**config.mk**
```make
export PLATFORM = asap7
export DESIGN_NAME = spi_reg_ctrl
export DESIGN_NICKNAME = d
export VERILOG_FILES = /design/src/rtl/spi_reg_ctrl.sv
export SDC_FILE = /design/constraint.sdc
export NUM_CORES = 1
export LEC_CHECK = 0
export ABC_CLOCK_PERIOD_IN_PS = 210
export BUFFER_PORTS_ARGS = -buffer_cell BUFx2_ASAP7_75t_R
export CAP_MARGIN = 20
export CORE_MARGIN = 1.2
export CORE_UTILIZATION = 40
export CORNER = BC
export CTS_CLUSTER_SIZE = 24
export DETAILED_ROUTE_END_ITERATION = 16
export GPL_ROUTABILITY_DRIVEN = 0
export PLACE_DENSITY = 0.57
export SYNTH_ARGS = -nofsm -noshare
export SYNTH_HDL_FRONTEND = slang
export SYNTH_SLANG_ARGS = --single-unit
```
**constraint.sdc**
```tcl
# times in ps, capacitances in fF
create_clock -name clk -period 210 [get_ports clk]
set_input_delay 52.5 -clock clk [delete_from_list [all_inputs] [get_ports clk]]
set_output_delay 52.5 -clock clk [all_outputs]
set_load 0.5 [all_outputs]
```
**src/rtl/spi_reg_ctrl.sv**
```systemverilog
// rtl/spi_reg_ctrl.sv - SPI mode-0 slave front end for a 32x8 register file.
// Decodes 16-bit frames (RW, addr, data) into register writes and MISO read-back.
`timescale 1ns/1ps

module spi_reg_ctrl #(
  parameter int SYNC_STAGES = 2,
  parameter int ADDR_W      = 5,
  parameter int DATA_W      = 8
) (
  input  logic              clk,
  input  logic              rst,
  input  logic              spi_sclk,
  input  logic              spi_cs_n,
  input  logic              spi_mosi,
  output logic              spi_miso,
  output logic [ADDR_W-1:0] mem_addr,
  output logic [DATA_W-1:0] mem_wdata,
  output logic              mem_we,
  input  logic [DATA_W-1:0] mem_rdata,
  output logic              busy,
  output logic              frame_err
);

  localparam logic [1:0] ST_IDLE = 2'd0;
  localparam logic [1:0] ST_CMD  = 2'd1;
  localparam logic [1:0] ST_DATA = 2'd2;
  localparam logic [1:0] ST_DONE = 2'd3;

  logic [SYNC_STAGES-1:0] sclk_sync;
  logic [SYNC_STAGES-1:0] cs_sync;
  logic [SYNC_STAGES-1:0] mosi_sync;
  logic                   sclk_prev;
  logic                   cs_prev;

  logic [1:0]        state;
  logic [4:0]        bit_cnt;
  logic [7:0]        rx_shift;
  logic [DATA_W-1:0] tx_shift;
  logic              rw;
  logic              load_tx;

  logic       sclk_s;
  logic       cs_s;
  logic       mosi_s;
  logic       sclk_rise;
  logic       sclk_fall;
  logic       cs_fall;
  logic       cs_rise;
  logic [7:0] byte_next;
  logic       unused_byte_bits;

  assign sclk_s    = sclk_sync[SYNC_STAGES-1];
  assign cs_s      = cs_sync[SYNC_STAGES-1];
  assign mosi_s    = mosi_sync[SYNC_STAGES-1];
  assign sclk_rise = sclk_s & ~sclk_prev;
  assign sclk_fall = ~sclk_s & sclk_prev;
  assign cs_fall   = ~cs_s & cs_prev;
  assign cs_rise   = cs_s & ~cs_prev;

  // Byte completed by the current SCLK rise: 7 bits already shifted plus MOSI now.
  assign byte_next        = {rx_shift[6:0], mosi_s};
  assign unused_byte_bits = ^byte_next[6:5];

  assign busy     = (state != ST_IDLE);
  assign spi_miso = (state == ST_DATA) & rw & tx_shift[DATA_W-1];

  // CS_N chain resets low so a frame in flight at reset needs a fresh fall to restart.
  always_ff @(posedge clk or posedge rst) begin
    if (rst) begin
      sclk_sync <= '0;
      cs_sync   <= '0;
      mosi_sync <= '0;
      sclk_prev <= 1'b0;
      cs_prev   <= 1'b0;
    end else begin
      sclk_sync <= {sclk_sync[SYNC_STAGES-2:0], spi_sclk};
      cs_sync   <= {cs_sync[SYNC_STAGES-2:0], spi_cs_n};
      mosi_sync <= {mosi_sync[SYNC_STAGES-2:0], spi_mosi};
      sclk_prev <= sclk_s;
      cs_prev   <= cs_s;
    end
  end

  always_ff @(posedge clk or posedge rst) begin
    if (rst) begin
      state     <= ST_IDLE;
      bit_cnt   <= 5'd0;
      rx_shift  <= 8'd0;
      tx_shift  <= '0;
      rw        <= 1'b0;
      load_tx   <= 1'b0;
      mem_addr  <= '0;
      mem_wdata <= '0;
      mem_we    <= 1'b0;
      frame_err <= 1'b0;
    end else begin
      mem_we    <= 1'b0;
      frame_err <= 1'b0;
      load_tx   <= 1'b0;

      // mem_addr changed on the 8th rise, so mem_rdata is valid one clk later.
      if (load_tx) begin
        tx_shift <= mem_rdata;
      end else if (sclk_fall && state == ST_DATA && rw &&
                   bit_cnt >= 5'd9 && bit_cnt <= 5'd15) begin
        tx_shift <= {tx_shift[DATA_W-2:0], 1'b0};
      end

      case (state)
        ST_IDLE: begin
          if (cs_fall) begin
            state    <= ST_CMD;
            bit_cnt  <= 5'd0;
            rx_shift <= 8'd0;
          end
        end
        ST_CMD: begin
          if (cs_rise) begin
            state     <= ST_IDLE;
            frame_err <= 1'b1;
          end else if (sclk_rise) begin
            bit_cnt  <= bit_cnt + 5'd1;
            rx_shift <= byte_next;
            if (bit_cnt == 5'd7) begin
              state    <= ST_DATA;
              rw       <= byte_next[7];
              mem_addr <= byte_next[ADDR_W-1:0];
              load_tx  <= byte_next[7];
            end
          end
        end
        ST_DATA: begin
          if (cs_rise) begin
            state     <= ST_IDLE;
            frame_err <= 1'b1;
          end else if (sclk_rise) begin
            bit_cnt  <= bit_cnt + 5'd1;
            rx_shift <= byte_next;
            if (bit_cnt == 5'd15) begin
              state <= ST_DONE;
              if (!rw) begin
                mem_wdata <= byte_next[DATA_W-1:0];
                mem_we    <= 1'b1;
              end
            end
          end
        end
        ST_DONE: begin
          // Bit counter stays at 16; further SCLK edges are ignored.
          if (cs_rise) state <= ST_IDLE;
        end
        default: state <= ST_IDLE;
      endcase
    end
  end

endmodule

```
Yosys cells after proc, flatten, opt, wreduce, memory -nomap -nowiden
Index checks and enable logic that the tools add are counted.
{ "word_totals": {"ff_bits": 47, "in_bits": 13, "out_inout_bits": 17, "wordCells": 86} }
{ "classes": {"order_cmp": 2, "n_mux": 30, "bitwise_logic": 12, "n_reduce_logical": 13, "eq_ne": 13, "addsub": 1} }
{ "op_table": {"columns": ["operator", "count"], "rows": [
  ["two-way mux 7 bit", 3],
  ["two-way mux 2 bit", 8],
  ["two-way mux 8 bit", 2],
  ["two-way mux 5 bit", 3],
  ["case mux 7 bit (2 select lines)", 1],
  ["two-way mux 1 bit", 11],
  ["case mux 5 bit (2 select lines)", 1],
  ["!= test 3 bit, second input constant", 3],
  ["case mux 2 bit (4 select lines)", 1],
  ["AND reduction 4 bit", 2],
  ["bitwise AND 1 bit", 6],
  ["!= test 2 bit, second input constant", 3],
  ["inverter 1 bit", 6],
  ["AND reduction 6 bit", 1],
  ["nonzero test 2 bit", 3],
  ["adder 5 x 1 -> 5 bit, second input constant", 1],
  ["== test 5 x 3 -> 1 bit, second input constant", 1],
  ["== test 5 x 4 -> 1 bit, second input constant", 1],
  ["greater-or-equal comparator 5 x 4 -> 1 bit, second input constant", 1],
  ["less-or-equal comparator 5 x 4 -> 1 bit, second input constant", 1],
  ["AND reduction 5 bit", 1],
  ["== test 2 bit, second input constant", 2],
  ["logical AND 1 bit", 4],
  ["!= test 3 x 2 -> 1 bit, second input constant", 1],
  ["other kinds (4)", 4]
]} }

Longest topological paths before layout
Gate-level depths: netlist of the first run.
{ "logic_depth": {"ltp_word": 8, "ltp_mapped": 7, "mapped_depth_nobuf": 5} }

Worst setup path after synthesis of the first run
No wires, ideal clock.
{ "synth_path": {"path_kind": "reg2reg", "from": "reg bit_cnt[0]", "to": "reg mem_wdata[1]", "arrival_time_ps": 170.9, "path_stages_with_launch": 6, "path_buffers": 1, "setup_time_ps": 14.6, "synth_period_minus_slack_ps": 185.6, "required_time_ps": 195.4, "setup_slack_ps": 24.4, "path_cell_list": "DFFASRHQNx1 -> NOR3x2 -> AND3x1 -> AND5x2 -> BUFx12f -> OA21x2"} }
{ "synth_between": {"elab_chain_cells": 2} }
{ "synth_lines": {"columns": ["element", "line", "text"], "rows": [
  ["start, declared", "36", "logic [4:0] bit_cnt;"],
  ["start signal, assigned", "122", "bit_cnt <= bit_cnt + 5'd1;"],
  ["start signal, assigned", "137", "bit_cnt <= bit_cnt + 5'd1;"],
  ["== test 5 x 4 -> 1 bit", "139", "if (bit_cnt == 5'd15) begin"],
  ["AND reduction 5 bit (no source line)", null, null],
  ["end signal, assigned", "142", "mem_wdata <= byte_next[DATA_W-1:0];"],
  ["end, declared", "17", "output logic [DATA_W-1:0] mem_wdata,"]
]} }
No other way between the ends.
A chain may end at the register's enable or synchronous reset.

Worst setup path in the final report of the first run
{ "layout_path": {"from": "reg rw", "to": "out spi_miso"} }
{ "layout_between": {"elab_chain_cells": 2} }
{ "layout_lines": {"columns": ["element", "line", "text"], "rows": [
  ["start, declared", "39", "logic rw;"],
  ["start signal, assigned", "126", "rw <= byte_next[7];"],
  ["bitwise AND 1 bit (2 in a row)", "65", "assign spi_miso = (state == ST_DATA) & rw & tx_shift[DATA_W-1];"],
  ["end, declared", "15", "output logic spi_miso,"]
]} }
No other way between the ends.

==> run_results.csv, run 1 <==
group,metric,value,unit
run,cap_violations,0,
critical_path,start_kind,"register",
floorplanning,core_area,76.52,um^2
cts,ctsHtreeMaxLevel,2,
sta,finalHoldViolCount,0,
worst_hold_path,hp-class,"in -> reg",
synthesis,synth_area,31.93,um^2
drt,antenna_left,0,
power_and_ir_drop,comb_power_share,16.8,%
cts,cts_root_buf,"BUFx2",
floorplanning,die_x,11.33,um
global_route,gr-usage-m2,12.54,%
floorplanning,start_util,41.73,%
power_and_ir_drop,p_leak,17.48,nW
critical_path,regToRegEndpoint,"mem_addr[4]$_DFFE_PP0P_",
floorplanning,fp.dieH,11.33,um
cts,path_clk_slew,30,ps
drt,drt_pass1_iterations,3,
critical_path,cp-startpoint,"rw$_DFFE_PP0P_",
critical_path,cp-end-kind,"output pin",
cts,ctsLongestPathBuffers,2,
sta,clock.fmax,4.896,GHz
sta,worst_pin_slew,105.2,ps
critical_path,reg2regPathDepth,4,
cells_and_area,nFillCells,431,
critical_path,crit_fanout,2,
power_and_ir_drop,ir_drop,0.003685,V
synthesis,synth_flop_cell,"DFFASRHQNx1",
cells_and_area,fin_util,50.29,%
cts,numCtsBuffers,5,
synthesis,synth-adder-area-share,0,%
critical_path,cp.arrival,152,ps
synthesis,synth_cells,194,
synthesis,synth_cell_type_count,36,
drt,vias,1936,
sta,fin_skew,3.655,ps
global_route,track_usage,5.347,%
synthesis,synth_top_area_cell,"DFFASRHQNx1",
drt,via_per_inst,5.694,
cells_and_area,drive_above_1_share,30.43,%
synthesis,ys_ff_latch,47,
synthesis,synthTopCellsByCount,"47 x DFFASRHQNx1, 32 x INVx1, 17 x NAND2x1, 17 x OA21x2, 8 x AND4x1",
power_and_ir_drop,p_int,0.3377,mW
global_route,grtUsagem3,9.887,%
sta,rsz0062_at_grt,"yes",
synthesis,yosys_warnings,1,
sta,final-setup-viol-count,0,
drt,wirelength,500,um
synthesis,synth.most_common_cell,"DFFASRHQNx1",
place,placed_cell_area,37.60,um^2
synthesis,async_flop_share,100.0,%
cells_and_area,antennaDiodeCount,0,
cells_and_area,areaGrowthSynthToFinish,20.50,%
floorplanning,ios,30,
worst_hold_path,hold_depth,1,
sta,final.min_clock_period,204.2,ps
power_and_ir_drop,clockPowerShare,36.3,%
power_and_ir_drop,sw_frac_of_total,34.80,%
place,io_buffers,29,
critical_path,reg2reg_slack,13,ps
power_and_ir_drop,p_seq_share,46.9,%
cts,cts_tree,"built",
synthesis,synth_xor_area_share,0.5023,%
cts,clkLatencyLatePin,40,ps
drt,drc,0,
synthesis,syn_area_per_cell,0.1646,um^2
cells_and_area,fin_nets,289,
critical_path,worstPathRequired,158,ps
drt,routedWlPerCell,1.471,um
sta,slew_headroom,67.13,%
global_route,grt_pass1_wl,885,um
global_route,grt_max_degree,48,
synthesis,synth.area.top_cells,"DFFASRHQNx1 56%, OA21x2 5.4%, NAND2x1 4.7%",
worst_hold_path,min_from,"spi_mosi",
global_route,grt-busiest-layer,"M2",
synthesis,synth-compound-area-share,18.36,%
cells_and_area,register_area,17.82,um^2
floorplanning,rows,32,
critical_path,worstSetupPathType,"reg -> out",
drt,drtIter0Drc,50,
power_and_ir_drop,powerDensity,13460,mW/mm^2
sta,finalCritPeriodShare,97.25,%
power_and_ir_drop,netSwitchingPower,0.1803,mW
sta,slew_viol_final,0,
global_route,grt-ovfl-total,0,
place,dp_hpwl,361.3,um
outcome,outcome,"finished, final reports clean",
cts,clkSinkCount,47,
worst_hold_path,min_to,"mosi_sync[0]$_DFF_PP0_",
synthesis,synth_comb_area_leader,"compound AO/OA/AOI/OAI gates",
cells_and_area,finalInstanceArea,38.48,um^2
global_route,grt_pass1_vias,1941,
synthesis,synth_top_area_share,55.80,%
synthesis,seq_area_frac_synth,55.80,%
critical_path,timing.rr.start,"bit_cnt[0]$_DFFE_PP0P_",
cells_and_area,multiInputGateArea,11.58,um^2
synthesis,synth-simple-area-share,17.40,%
global_route,grt_util_m4,1.724,%
cts,cts_hold_buffers,0,
floorplanning,die-area,128.5,um^2
[metrics by stage]
stage / TNS [ps] / cells / setup slack (ps) / hold WS [ps] / power [mW]
2_1_floorplan: 0 / 240 / 24.43 / 30.83 / 0.3201
6_report: 0 / 340 / 5.767 / 7.964 / 0.5180
3_3_place_gp: 0 / 332 / 18.53 / 31.28 / 0.3365
3_5_place_dp: 0 / 332 / 17.05 / 31.49 / 0.3368
4_1_cts: 0 / 340 / 2.548 / 6.462 / 0.5242
5_1_grt: -1.207 / 340 / -1.207 / 4.119 / 0.5406
[state kept, by name, summed over array words and instances (netlist names)]
name and cells:
mem_wdata 8, cs_prev 1, rx_shift 7, mem_addr 5, cs_sync 2, bit_cnt 5, rw 1, load_tx 1
sclk_prev 1, frame_err 1, tx_shift 8, mosi_sync 2, sclk_sync 2, mem_we 1, state 2
[final cells by class]
cell class / instances / area share (%)
multi-input combinational: 103 / 30.09
tap: 64 / 4.850
tie: 47 / 5.343
clock buffer: 7 / 2.008
inverter: 36 / 4.282
sequential: 47 / 46.31
timing repair buffer: 36 / 7.124
[power groups by stage]
| stage | clock [mW] | combinational [mW] | sequential [mW] |
|---|---|---|---|
| finish | 0.188 | 0.0870 | 0.243 |
| global route | 0.204 | 0.0926 | 0.244 |
| CTS | 0.194 | 0.0872 | 0.243 |
| detailed placement | 0 | 0.0870 | 0.250 |
| global placement | 0 | 0.0868 | 0.250 |
| floorplan | 0 | 0.0739 | 0.246 |
[repair_timing]
action                                  CTS  global route
resized for setup                         0             1
endpoints found under the setup margin    1             1
pin swaps                                 0             1
setup buffers                             1             0
[worst max-delay path by stage]
stage                     depth (start not counted)                       end
final                                             4                  spi_miso
after global routing                              4                  spi_miso
after CTS                                         4                  spi_miso
after detailed placement                          4  mem_wdata[1]$_DFFE_PP0P_
after global placement                            4   mem_addr[4]$_DFFE_PP0P_
after floorplan                                   5  mem_wdata[1]$_DFFE_PP0P_
[worst max-delay path: stages, from the launching register on]
cell and delay, ps:
DFFASRHQNx1 50, INVx1 12, AND3x1 22, AND2x2 16, BUFx3 11
[cells by family (layout without fill, tap and decap cells)]
kind of cell,after synthesis,in the layout
XOR/XNOR,1,1
AO/OA/AOI/OAI,50,50
other,1,47
buffers and inverters,43,79
flip-flops,47,47
AND/OR/NAND/NOR,52,52
[cell usage in the layout, fill, tap and decap left out]
cell         count
AO21x1           6
AND4x2           1
AND3x1           5
NOR3x2           1
AND4x1           8
AOI211x1         6
OA21x2          17
NAND3x1          1
NAND2x2          1
OR2x2            1
AND2x2           4
BUFx3            8
AND5x2           1
BUFx2           33
AO21x2           7
OAI22x1          7
OR3x2            1
OR3x1            4
AND5x1           1
OR4x1            3
BUFx12           1
BUFx8            1
INVx2            3
OA211x2          1
OAI21x1          4
TIEHIx1         47
NAND3x2          1
NAND2x1         17
XOR2x2           1
NOR2x1           1
INVx1           32
AOI21x1          2
OR5x1            1
INVx3            1
DFFASRHQNx1     47
[layer usage]
| layer | up-vias | routed length, um |
|---|---|---|
| M7 | - | 0 |
| M4 | 22 | 36 |
| M5 | 0 | 19 |
| M3 | 73 | 227 |
| M6 | 0 | 0 |
| M1 | 761 | - |
| M2 | 1080 | 216 |
No activity file was read; power rests on OpenSTA's default activity.
==> run 2: changes to the inputs <==
==> config.mk (replaced) <==
export PLATFORM = asap7
export DESIGN_NAME = spi_reg_ctrl
export DESIGN_NICKNAME = d
export VERILOG_FILES = /design/src/rtl/spi_reg_ctrl.sv
export SDC_FILE = /design/constraint.sdc
export NUM_CORES = 1
export LEC_CHECK = 0
export ABC_CLOCK_PERIOD_IN_PS = 210
export BUFFER_PORTS_ARGS = -buffer_cell BUFx4_ASAP7_75t_R
export CAP_MARGIN = 20
export CORE_MARGIN = 1.2
export CORE_UTILIZATION = 35
export CORNER = BC
export CTS_CLUSTER_SIZE = 24
export DETAILED_ROUTE_END_ITERATION = 16
export GPL_ROUTABILITY_DRIVEN = 0
export PLACE_DENSITY = 0.51
export RECOVER_POWER = 25
export SYNTH_ARGS = -nofsm -noshare
export SYNTH_HDL_FRONTEND = slang
export SYNTH_SLANG_ARGS = --single-unit
==> run 2 against run 1 <==
  * Via count increased by 2.7%
  * Clock-buffer cell count is 1 lower
  * Maximum frequency is 1.2% lower
  * Global-route usage shrank 0.46 points
  * Worst hold slack gained 2.7 ps
  * Total power is 2.7% higher
  * Utilization decreased by 4.1 points
  * Worst setup slack worse by 2.5 ps
  * Critical path depth did not move
  * Non-clock buffer count is 8 higher
  * Final cell count grew 3.8%
  * Routed wire length up 6.4%
==> run_results.csv, run 2 (synthesis results as in run 1) <==
group,metric,value,unit
cells_and_area,fin_util,46.17,%
sta,finalHoldViolCount,0,
global_route,grt_max_degree,21,
cts,numCtsBuffers,5,
cells_and_area,nFillCells,460,
drt,drtIter0Drc,51,
critical_path,crit_slowest_cell,"DFFASRHQNx1",
floorplanning,fp.dieH,11.95,um
floorplanning,core_area,87.25,um^2
sta,clock.fmax,4.836,GHz
outcome,outcome,"finished, final reports clean",
sta,final-setup-viol-count,0,
cells_and_area,areaGrowthSynthToFinish,26.17,%
sta,final.min_clock_period,206.8,ps
run,cap_violations,0,
place,io_buffers,29,
cts,clkLatencyLatePin,42,ps
cts,path_clk_slew,34,ps
critical_path,regToRegEndpoint,"mem_addr[4]$_DFFE_PP0P_",
sta,worst_slack,3.228,ps
power_and_ir_drop,powerDensity,13210,mW/mm^2
sta,rsz0062_at_grt,"yes",
cts,cts_tree,"built",
drt,drt_pass1_iterations,2,
global_route,grt_pass1_wl,881,um
critical_path,timing.rr.start,"bit_cnt[0]$_DFFE_PP0P_",
sta,slew_headroom,69.79,%
cts,ctsHtreeMaxLevel,2,
floorplanning,die-area,142.8,um^2
worst_hold_path,hp-class,"in -> reg",
drt,routedWlPerCell,1.507,um
drt,wirelength,532,um
power_and_ir_drop,p_leak,19.53,nW
sta,fin_skew,4.298,ps
place,dp_hpwl,397.9,um
cells_and_area,largestRegisters,"mem_wdata x8, tx_shift x8, rx_shift x7",
place,place_inst,337,
cts,ctsLongestPathBuffers,2,
floorplanning,ios,30,
drt,wl_m2,229,um
critical_path,crit_fanout,2,
cells_and_area,drive_above_1_share,32.98,%
cts,clkSinkCount,47,
drt,via_per_inst,5.632,
cells_and_area,finalInstanceArea,40.28,um^2
sta,tns,0,ps
floorplanning,start_util,36.60,%
critical_path,cp_cell_sequence,"BUFx3, AND3x1, AND2x2, BUFx6f",
drt,wl_m3,252,um
place,preCtsSetupSlack,17.31,ps
critical_path,crit_end,"spi_miso",
critical_path,cp-end-kind,"output pin",
cells_and_area,antennaDiodeCount,0,
global_route,grt-ovfl-total,0,
cells_and_area,stdcell_count,353,
sta,worst_pin_slew,96.66,ps
critical_path,start_kind,"register",
critical_path,cp.arrival,154,ps
floorplanning,rows,34,
critical_path,cp-startpoint,"state[0]$_DFFE_PP0P_",
sta,holdWs,10.69,ps
cells_and_area,final_cell_mix,"47 x DFFASRHQNx1, 47 x TIEHIx1, 31 x INVx1",
power_and_ir_drop,power.total,0.5323,mW
cells_and_area,fin_nets,297,
power_and_ir_drop,ir_drop,0.004151,V
floorplanning,die_x,11.95,um
drt,drc,0,
critical_path,cp_top_family,"flip-flops",
critical_path,worstPathRequired,158,ps
critical_path,slowest_delay,48,ps
global_route,track_usage,4.889,%
drt,vias,1988,
drt,wl_m4,28,um
critical_path,worstSetupPathType,"reg -> out",
cts,cts_hold_buffers,0,
sta,finalCritPeriodShare,98.46,%
critical_path,reg2regPathDepth,4,
sta,slew_viol_final,0,
critical_path,path_buf_inv,2,
critical_path,reg2reg_slack,13,ps
global_route,grt_pass1_vias,1890,
cts,cts_root_buf,"BUFx2",
critical_path,worstSetupPathDepth,4,
place,placed_cell_area,38.77,um^2
drt,antenna_left,0,
==> run 2: cell types whose count changed in the layout (fill, tap and decap cells not counted), sizes merged <==
cell,delta
INV,+2
BUF,+7
==> run 2: timing repair <==
item	4_1_cts	5_1_grt
pin swaps	1	1
setup buffers	7	1
setup endpoints to repair	1	2
endpoints found under the hold margin	0	0
resized for setup	3	1
==> run 2: how the worst min path moves through the flow <==
stage | endpoint | cells after the start | start | slack (ps)
after global placement | sclk_sync[1]$_DFF_PP0_ | 1 | sclk_sync[0]$_DFF_PP0_ | 31
after CTS | cs_sync[0]$_DFF_PP0_ | 1 | spi_cs_n | 10
after floorplan | cs_sync[1]$_DFF_PP0_ | 1 | cs_sync[0]$_DFF_PP0_ | 31
final | cs_sync[0]$_DFF_PP0_ | 1 | spi_cs_n | 11
after global routing | mosi_sync[0]$_DFF_PP0_ | 1 | spi_mosi | 7
after detailed placement | sclk_sync[1]$_DFF_PP0_ | 1 | sclk_sync[0]$_DFF_PP0_ | 31
==> run 2: worst register-to-register path, delay by kind of cell, from the launching register on <==
| family | cells | stage delay [ps] |
|---|---|---|
| AND/OR/NAND/NOR | 3 | 95 |
| flip-flops | 1 | 67 |
| AO/OA/AOI/OAI | 1 | 23 |
==> run 2: report_power, final <==
group          switching [mW]  internal (mW)  leakage (nW)
Combinational          0.0600         0.0431          14.1
Sequential             0.0208          0.220          4.87
Clock                   0.116         0.0723         0.576
Total                   0.196          0.336          19.5
==> run 2: routing by layer <==
layer / track usage, % / share of wire [%] / up-vias
M1: - / - / 778
M2: 11.06 / 43 / 1129
M3: 9.513 / 47 / 59
M4: 1.746 / 5.3 / 22
M5: 1.655 / 3.9 / 0
M6: 0 / 0 / 0
M7: 0 / 0 / -
==> run 2: cell type report <==
class | instances | area (um^2) | area share (%)
clock buffers | 6 | 0.5978 | 1.484
clock inverters | 2 | 0.1750 | 0.4343
inverters | 36 | 1.662 | 4.126
multi-input cells | 103 | 11.63 | 28.88
flip-flops and latches | 47 | 17.82 | 44.23
well taps | 68 | 1.983 | 4.922
tie cells | 47 | 2.056 | 5.103
repair buffers | 44 | 4.359 | 10.82
